## src/rtl/tile_judge.sv

```systemverilog
`default_nettype none
// ============================================================================
// Module      : tile_judge
// Description : Judges player key presses against the bottom tile row as it
//               reaches the judge line. Detects key rising edges, classifies
//               each row as hit / wrong key / missed, keeps a saturating
//               score and a lives counter, and raises a sticky game-over flag.
// Revision    : 1.0 - initial release
// ============================================================================
module tile_judge #(
  parameter int SCORE_W        = 8,    // score width, saturates at all-ones
  parameter int LIVES          = 3,    // lives loaded at reset (1..7)
  parameter bit PENALIZE_EMPTY = 1'b1  // press with no pending tile costs a life
) (
  input  logic               clk,
  input  logic               resetn,
  input  logic               shift,
  input  logic [2:0]         bottom_lane,
  input  logic [3:0]         key,
  output logic [SCORE_W-1:0] score,
  output logic [2:0]         lives,
  output logic               hit,
  output logic               miss,
  output logic               armed,
  output logic               game_over
);

  // --------------------------------------------------------------------------
  // Judge state encoding
  //   IDLE  : nothing pending since reset
  //   LOAD  : bottom row is being sampled (shifter updated on the last edge)
  //   ARMED : a tile is waiting for its key
  //   DONE  : current row has already been judged
  //   OVER  : game ended, everything frozen until reset
  // --------------------------------------------------------------------------
  typedef enum logic [2:0] {
    IDLE  = 3'd0,
    LOAD  = 3'd1,
    ARMED = 3'd2,
    DONE  = 3'd3,
    OVER  = 3'd4
  } state_t;

  localparam logic [SCORE_W-1:0] C_SCORE_MAX = {SCORE_W{1'b1}};
  localparam logic [2:0]         C_LIVES_RST = 3'(LIVES);

  // Registered state
  state_t             r_state;
  logic [3:0]         r_key_q;
  logic [1:0]         r_lane;
  logic [SCORE_W-1:0] r_score;
  logic [2:0]         r_lives;
  logic               r_hit;
  logic               r_miss;
  logic               r_game_over;

  // Next-state values
  state_t             w_state_nxt;
  logic [1:0]         w_lane_nxt;
  logic [SCORE_W-1:0] w_score_nxt;
  logic [2:0]         w_lives_nxt;
  logic               w_hit_nxt;
  logic               w_miss_nxt;
  logic               w_game_over_nxt;

  // Judgement helpers
  logic [3:0]         w_rise;
  logic [3:0]         w_lane_mask;
  logic               w_any_rise;
  logic               w_wrong_rise;
  logic               w_right_rise;
  logic               w_code_valid;
  logic [1:0]         w_code_lane;
  logic               w_lose;
  logic               w_gain;

  // Key rising edges relative to the previous cycle's key levels
  assign w_rise       = key & ~r_key_q;
  assign w_any_rise   = |w_rise;

  // One-hot mask of the lane that the pending tile expects
  assign w_lane_mask  = 4'b0001 << r_lane;
  assign w_wrong_rise = |(w_rise & ~w_lane_mask);
  assign w_right_rise = |(w_rise & w_lane_mask);

  // Decode the bottom-row tile code: 1..4 name a lane, anything else is empty
  always_comb begin
    w_code_valid = 1'b1;
    w_code_lane  = 2'd0;
    case (bottom_lane)
      3'd1:    w_code_lane = 2'd0;
      3'd2:    w_code_lane = 2'd1;
      3'd3:    w_code_lane = 2'd2;
      3'd4:    w_code_lane = 2'd3;
      default: w_code_valid = 1'b0;
    endcase
  end

  // Next-state, judgement and score/lives update logic
  always_comb begin
    w_state_nxt     = r_state;
    w_lane_nxt      = r_lane;
    w_score_nxt     = r_score;
    w_lives_nxt     = r_lives;
    w_hit_nxt       = 1'b0;
    w_miss_nxt      = 1'b0;
    w_game_over_nxt = r_game_over;
    w_lose          = 1'b0;
    w_gain          = 1'b0;

    case (r_state)
      IDLE, DONE: begin
        if (shift) begin
          w_state_nxt = LOAD;
        end
        // A stray press with no pending tile may cost a life
        if (PENALIZE_EMPTY && w_any_rise) begin
          w_lose = 1'b1;
        end
      end

      LOAD: begin
        // Rises are ignored here; a fresh shift discards this sample
        if (shift) begin
          w_state_nxt = LOAD;
        end else if (w_code_valid) begin
          w_state_nxt = ARMED;
          w_lane_nxt  = w_code_lane;
        end else begin
          w_state_nxt = DONE;
        end
      end

      ARMED: begin
        // Wrong key beats right key; the key verdict beats a missed tile
        if (w_wrong_rise) begin
          w_lose      = 1'b1;
          w_state_nxt = shift ? LOAD : DONE;
        end else if (w_right_rise) begin
          w_gain      = 1'b1;
          w_state_nxt = shift ? LOAD : DONE;
        end else if (shift) begin
          w_lose      = 1'b1;
          w_state_nxt = LOAD;
        end
      end

      OVER: begin
        w_state_nxt = OVER;
      end

      default: begin
        w_state_nxt = IDLE;
      end
    endcase

    // Correct press: bump the score without wrapping
    if (w_gain) begin
      w_hit_nxt = 1'b1;
      if (r_score != C_SCORE_MAX) begin
        w_score_nxt = r_score + 1'b1;
      end
    end

    // Life loss: at most one per cycle, last life ends the game
    if (w_lose) begin
      w_miss_nxt  = 1'b1;
      w_lives_nxt = r_lives - 3'd1;
      if (r_lives <= 3'd1) begin
        w_lives_nxt     = 3'd0;
        w_state_nxt     = OVER;
        w_game_over_nxt = 1'b1;
      end
    end
  end

  // Key history register: tracks key levels every cycle, including reset,
  // so a key held through reset release is not seen as a press
  always_ff @(posedge clk) begin
    r_key_q <= key;
  end

  // Judge state, lane latch, score, lives and output pulse registers
  always_ff @(posedge clk) begin
    if (!resetn) begin
      r_state     <= IDLE;
      r_lane      <= 2'd0;
      r_score     <= '0;
      r_lives     <= C_LIVES_RST;
      r_hit       <= 1'b0;
      r_miss      <= 1'b0;
      r_game_over <= 1'b0;
    end else begin
      r_state     <= w_state_nxt;
      r_lane      <= w_lane_nxt;
      r_score     <= w_score_nxt;
      r_lives     <= w_lives_nxt;
      r_hit       <= w_hit_nxt;
      r_miss      <= w_miss_nxt;
      r_game_over <= w_game_over_nxt;
    end
  end

  assign score     = r_score;
  assign lives     = r_lives;
  assign hit       = r_hit;
  assign miss      = r_miss;
  assign armed     = (r_state == ARMED);
  assign game_over = r_game_over;

endmodule
`default_nettype wire

```

## config.mk

```make
export PLATFORM = ihp-sg13g2
export DESIGN_NAME = tile_judge
export DESIGN_NICKNAME = d
export VERILOG_FILES = /design/src/rtl/tile_judge.sv
export SDC_FILE = /design/constraint.sdc
export NUM_CORES = 1
export LEC_CHECK = 0
export BUFFER_PORTS_ARGS = -buffer_cell sg13g2_buf_2
export CAP_MARGIN = 20
export CORE_MARGIN = 18
export CORE_UTILIZATION = 42
export CTS_CLUSTER_SIZE = 4
export DETAILED_ROUTE_END_ITERATION = 8
export PLACE_DENSITY_LB_ADDON = 0.05
export SLEW_MARGIN = 5
export SYNTH_ARGS = -nofsm -noshare
export SYNTH_HDL_FRONTEND = slang
export SYNTH_SLANG_ARGS = --single-unit
```

## constraint.sdc

```tcl
create_clock -name clk -period 2.1 [get_ports clk]
set_clock_uncertainty 0.2 [all_clocks]
set_input_delay 0.42 -clock clk [delete_from_list [all_inputs] [get_ports clk]]
set_output_delay 0.42 -clock clk [all_outputs]
set_load 0.005 [all_outputs]
```

==> results of run 1 <==
-- cell families (layout without fill, tap and decap cells) --
| logic type | after synthesis | count (layout) | share of synthesized area [%] |
|---|---|---|---|
| xor+xnor | 9 | 9 | 6.05 |
| buf+inv | 12 | 42 | 3.28 |
| mux | 1 | 1 | 1.76 |
| compound gates | 18 | 18 | 8.15 |
| other cells | 1 | 23 | 0.336 |
| flops | 23 | 23 | 52.2 |
| simple gates | 65 | 65 | 28.2 |
-- routing by layer --
layer	track usage [%]	part of all wire, %
Metal5	0	0
Metal2	12.1	59
Metal3	6.56	41
Metal4	0	0.38
-- critical path, stage by stage (launching register included) --
cell      delay, ns
dfrbpq_1       0.25
nor2b_1        0.13
o21ai_1        0.07
a22oi_1        0.14
buf_1          0.18
and2_1         0.13
nand4_1        0.11
a221oi_1       0.15
-- sequential cells by signal (all words and copies together), names as in the netlist --
| register | cells |
|---|---|
| r_key_q | 4 |
| lives | 3 |
| hit | 1 |
| r_lane | 2 |
| r_state | 3 |
| game_over | 1 |
| score | 8 |
| miss | 1 |
-- worst max path at each step --
| stage | slack [ns] | depth (start not counted) | end | start |
|---|---|---|---|---|
| 2_1_floorplan | 0.58 | 6 | score[5] | key[2] |
| 3_3_place_gp | 0.41 | 7 | r_state[0] | key[2] |
| 3_5_place_dp | 0.40 | 7 | score[5] | key[2] |
| 4_1_cts | 0.59 | 7 | score[6] | r_lane[0] |
| 5_1_grt | 0.45 | 7 | score[6] | r_lane[0] |
| 6_report | 0.60 | 7 | score[6] | r_lane[0] |
-- through the flow --
step	std cells	setup WS (ns)	area, µm²	power (µW)
final	181	0.599	2610	890
after global routing	181	0.449	2610	925
after CTS	181	0.586	2610	896
after detailed placement	175	0.400	2530	715
after global placement	175	0.410	2530	713
after floorplan	151	0.585	2320	686
-- power by group through the flow --
stage	Sequential, µW	Clock [µW]	Combinational, µW
6_report	622	182	85.9
5_1_grt	623	203	99.4
4_1_cts	622	188	86.5
3_5_place_dp	629	0	86.2
3_3_place_gp	629	0	84.2
2_1_floorplan	628	0	58.1
-- area by class of cell --
cell class | count | share of cell area, %
flip-flops and latches | 23 | 43.1
multi-input cells | 93 | 36.5
repair buffers | 26 | 8.89
tie cells | 23 | 6.39
clock buffers | 5 | 2.78
inverters | 10 | 2.08
clock inverters | 1 | 0.208
-- layout by cell type, fill, tap and decap left out, types with 3 or more instances in the layout --
master     n
buf_2     24
dfrbpq_1  23
xor2_1     8
tiehi     23
and2_1     9
inv_1     11
nand3b_1   4
nand2b_1   3
nand3_1    4
nand2_1    9
o21ai_1    9
nand4_1    5
buf_4      5
a21oi_1    6
nor2_1    17
==> flow_summary.json, run 1 <==
{
  "status": "completed",
  "p_int_uw": 740,
  "clock-sinks": 23,
  "ios": 25,
  "clockBufferDepth": 2,
  "coreArea_um2": 4830,
  "track_usage_pct": 4.49,
  "synth_cells": 129,
  "initial_core_util_pct": 44.7,
  "multi_input_area_um2": 954,
  "p_clk_share_pct": 20.4,
  "regArea_um2": 1130,
  "grt_pass1_vias": 956,
  "rsz0062_at_grt": "false",
  "first_iter_violations": 53,
  "comb_power_share_pct": 9.7,
  "ys_seq_elements": 23,
  "grt_pass1_wl_mm": 5.53,
  "timing.final.crit_period_ns": 1.50,
  "timing.rr.end": "score[6]",
  "power_switching_uw": 149,
  "drt_pass1_iterations": 3,
  "clk_latency_ns": 0.19,
  "dieArea_um2": 11600,
  "final.setup.tns_ns": 0,
  "cts_buffers": 5,
  "yosysTopAreaCell": "dfrbpq_1",
  "root_buffer": "buf_4",
  "cts_tree": "done",
  "drv_cap": 0,
  "cellPowerDensity_nw_per_um2": 340,
  "postCtsSetupBuffers": 0,
  "dieHeight_um": 108,
  "synth_cell_types": 28,
  "wl_per_cell_um": 18.7,
  "whs_ns": 0.0930,
  "ant_nets": 0,
  "synthToLayoutAreaGrowth_pct": 21.0,
  "n_antenna_cell": 0,
  "r2r_cells": 7,
  "crit_required_ns": 1.95,
  "post-route-period-util_pct": 71.5,
  "hp-class": "flip-flop to flip-flop",
  "hold_end": "game_over",
  "htreeDepth": 2,
  "critPathArrivalTime_ns": 1.35,
  "tightest_slew_ns": 0.324,
  "worstSetupPathType": "flip-flop to flip-flop",
  "r2r_setup_slack_ns": 0.60,
  "grt_max_degree": 9,
  "rows": 18,
  "holdPathStages": 2,
  "max_freq_mhz": 666,
  "avgSynthCellArea_um2": 16.7,
  "reg2reg_from": "r_lane[0]",
  "setup_viol": 0,
  "finish.utilization_pct": 54.1,
  "wl_metal3_mm": 1.38,
  "critPathLaunchType": "flip-flop",
  "slew_violations": 0,
  "syn_area_um2": 2160,
  "seq_power_share_pct": 69.9,
  "sw_frac_of_total_pct": 16.8,
  "synth.most_common_cell": "dfrbpq_1",
  "numPortBuffers": 24,
  "layout.nets": 192,
  "cts_resized": 0,
  "vias": 947,
  "ys_top_cells_by_count": "dfrbpq_1, nor2_1, inv_1",
  "wl_mm": 3.38,
  "synth_area_leaders": "dfrbpq_1, nor2_1, xor2_1",
  "gr-total-overflow": 0,
  "wl_metal4_um": 13,
  "num-fill-cells": 280,
  "crit_path_max_fanout": 8,
  "remaining_drc_errors": 0,
  "place_hpwl_mm": 2.69,
  "via_per_inst": 5.23,
  "yosysTopAreaCellShare_pct": 52.2,
  "hp-start": "game_over",
  "layout-drive-gt1-share_pct": 18.2,
  "cp-end-kind": "flip-flop",
  "taps": 0,
  "ys_seq_area_share_pct": 52.2,
  "clkSlewWorstSetupHoldPaths_ns": 0.04,
  "yosysWarnings": 1,
  "synth_flop_cell": "dfrbpq_1",
  "relSlewSlack_pct": 87.1,
  "p_leak_uw": 0.148,
  "ir_drop_mv": 3.94,
  "gp_congestion": 0.473,
  "die_w_um": 108,
  "hold_violations": 0,
  "antenna_found_initial": 0,
  "drv_fanout": 0,
  "hold_buffers": 0,
  "metal2_length_mm": 1.99
}
No activity file was read; power rests on OpenSTA's default activity.
==> inputs of run 2 (changes only) <==
- clock period: 2.1 -> 1.4 ns (I/O delays scaled with it)
==> run 2 against run 1 <==
  * The run now ends with setup timing unresolved
  * Sequential share of layout area shrank 3.7 points
  * Final cell count grew 15%
  * Clock-buffer cell count unchanged
  * First-iteration DRC count is 53% higher
  * Clock power is 53% higher
  * Design area is 9.9% higher
  * Combinational power up 83%
  * Sequential power increased by 50%
  * Die area did not move
==> flow_summary.json, run 2 (synthesis results as in run 1) <==
{
  "worstSetupPathType": "flip-flop to flip-flop",
  "wl_metal4_um": 26,
  "grt_pass1_vias": 1010,
  "crit_path_max_fanout": 6,
  "wl_mm": 3.69,
  "dr.max_layer_used": "Metal4",
  "p_leak_uw": 0.135,
  "root_buffer": "buf_4",
  "final.setup.tns_ns": -0.0222,
  "critPathArrivalTime_ns": 1.28,
  "htreeDepth": 2,
  "initial_core_util_pct": 44.7,
  "layout_setup_ws_ns": -0.0123,
  "via_per_inst": 4.93,
  "rsz0062_at_grt": "true",
  "taps": 0,
  "most-common-layout-cells": "buf_2, tiehi, buf_1",
  "gp_congestion": 0.471,
  "pre_cts_ws_ns": -0.133,
  "hold_violations": 0,
  "place_hpwl_mm": 2.82,
  "tightest_slew_ns": 0.172,
  "grt_max_degree": 9,
  "n_antenna_cell": 0,
  "clkSlewWorstSetupHoldPaths_ns": 0.05,
  "numPortBuffers": 24,
  "clk_latency_ns": 0.20,
  "setup_viol": 4,
  "metal2_length_mm": 2.22,
  "cts_tree": "done",
  "wl_per_cell_um": 17.8,
  "grt_pass1_wl_mm": 5.87,
  "cts_buffers": 5,
  "clock-sinks": 23,
  "remaining_drc_errors": 0,
  "drv_fanout": 0,
  "layout-drive-gt1-share_pct": 20.2,
  "rows": 18,
  "dieHeight_um": 108,
  "coreArea_um2": 4830,
  "crit_required_ns": 1.27,
  "first_iter_violations": 81,
  "final_common_cell": "buf_2",
  "hp-class": "input pin to flip-flop",
  "drt_pass1_iterations": 4,
  "dieArea_um2": 11600,
  "die_w_um": 108,
  "post-route-period-util_pct": 101,
  "layout.nets": 219,
  "antenna_found_initial": 0,
  "ir_drop_mv": 6.51,
  "timing.final.crit_period_ns": 1.41,
  "ios": 25,
  "status": "finished, violations left",
  "track_usage_pct": 4.76,
  "max_freq_mhz": 708,
  "synthToLayoutAreaGrowth_pct": 32.9,
  "slew_violations": 0,
  "cellPowerDensity_nw_per_um2": 477,
  "gr-total-overflow": 0,
  "wl_metal3_mm": 1.44,
  "cp-end-kind": "flip-flop",
  "largest_reg_flops": 8,
  "clockBufferDepth": 2,
  "vias": 1026,
  "critPathLaunchType": "flip-flop",
  "drv_cap": 0,
  "ant_nets": 0,
  "relSlewSlack_pct": 93.1,
  "r2r_setup_slack_ns": -0.01,
  "violations": "setup timing"
}
-- run 2: changes by cell type in the layout (fill, tap and decap cells not counted), moves of 2 or more --
| cell | delta |
|---|---|
| dfrbpq_1 | -2 |
| buf_1 | +20 |
| dfrbpq_2 | +2 |
| dlygate4sd3_1 | +4 |
| buf_2 | +3 |
-- run 2: critical path, cell delays in order, from the launching register on --
cell and delay, ns:
dfrbpq_1 0.17, nand2b_2 0.10, mux4_1 0.25, nor3_2 0.19
buf_1 0.12, nand3_1 0.09, xor2_1 0.11, nor2_1 0.05
-- run 2: power breakdown --
group | switching, µW | total, µW | internal (µW)
combinational | 79.7 | 157 | 77.6
clock | 145 | 279 | 134
sequential | 12.8 | 932 | 919
total | 238 | 1370 | 1130
-- run 2: path summary, 6_finish.rpt --
kind / from / to / cells after the start
worst max-delay path: r_key_q[3] / score[4] / 7
worst min-delay path: resetn / lives[1] / 2
worst max register to register: r_key_q[3] / score[4] / 7
worst min register to register: game_over / game_over / 2
-- run 2: what timing repair did --
item / in CTS / in global routing
setup endpoints to repair: 3 / 16
resized for setup: 2 / 6
setup buffers: 2 / 7
hold buffers: 4 / 0
hold endpoints to repair: 4 / 0
pin swaps: 2 / 12
-- run 2: layout make-up --
type / count / area [µm²]
timing repair buffer: 53 / 470
tie: 23 / 167
multi-input combinational: 93 / 971
clock buffer: 5 / 72.6
sequential: 23 / 1130
clock inverter: 1 / 5.44
inverter: 10 / 54.4
fill: 272 / 1960
-- run 2: through the flow --
stage | total power, µW | hold WS (ns) | cell area (µm²) | std cells | utilization [%]
4_1_cts | 1370 | 0.0655 | 2810 | 202 | 58.1
2_1_floorplan | 1030 | 0.0776 | 2320 | 151 | -
5_1_grt | 1420 | 0.0742 | 2870 | 208 | 59.4
3_3_place_gp | 1080 | 0.0856 | 2650 | 190 | 54.7
3_5_place_dp | 1080 | 0.0933 | 2650 | 190 | 54.7
6_report | 1370 | 0.0713 | 2870 | 208 | 59.4
-- run 2: metal layers --
metal   vias up  track usage (%)
Metal3       10             6.69
Metal2      425             13.1
Metal4        0                0
Metal1      591                -
Metal5        -                0
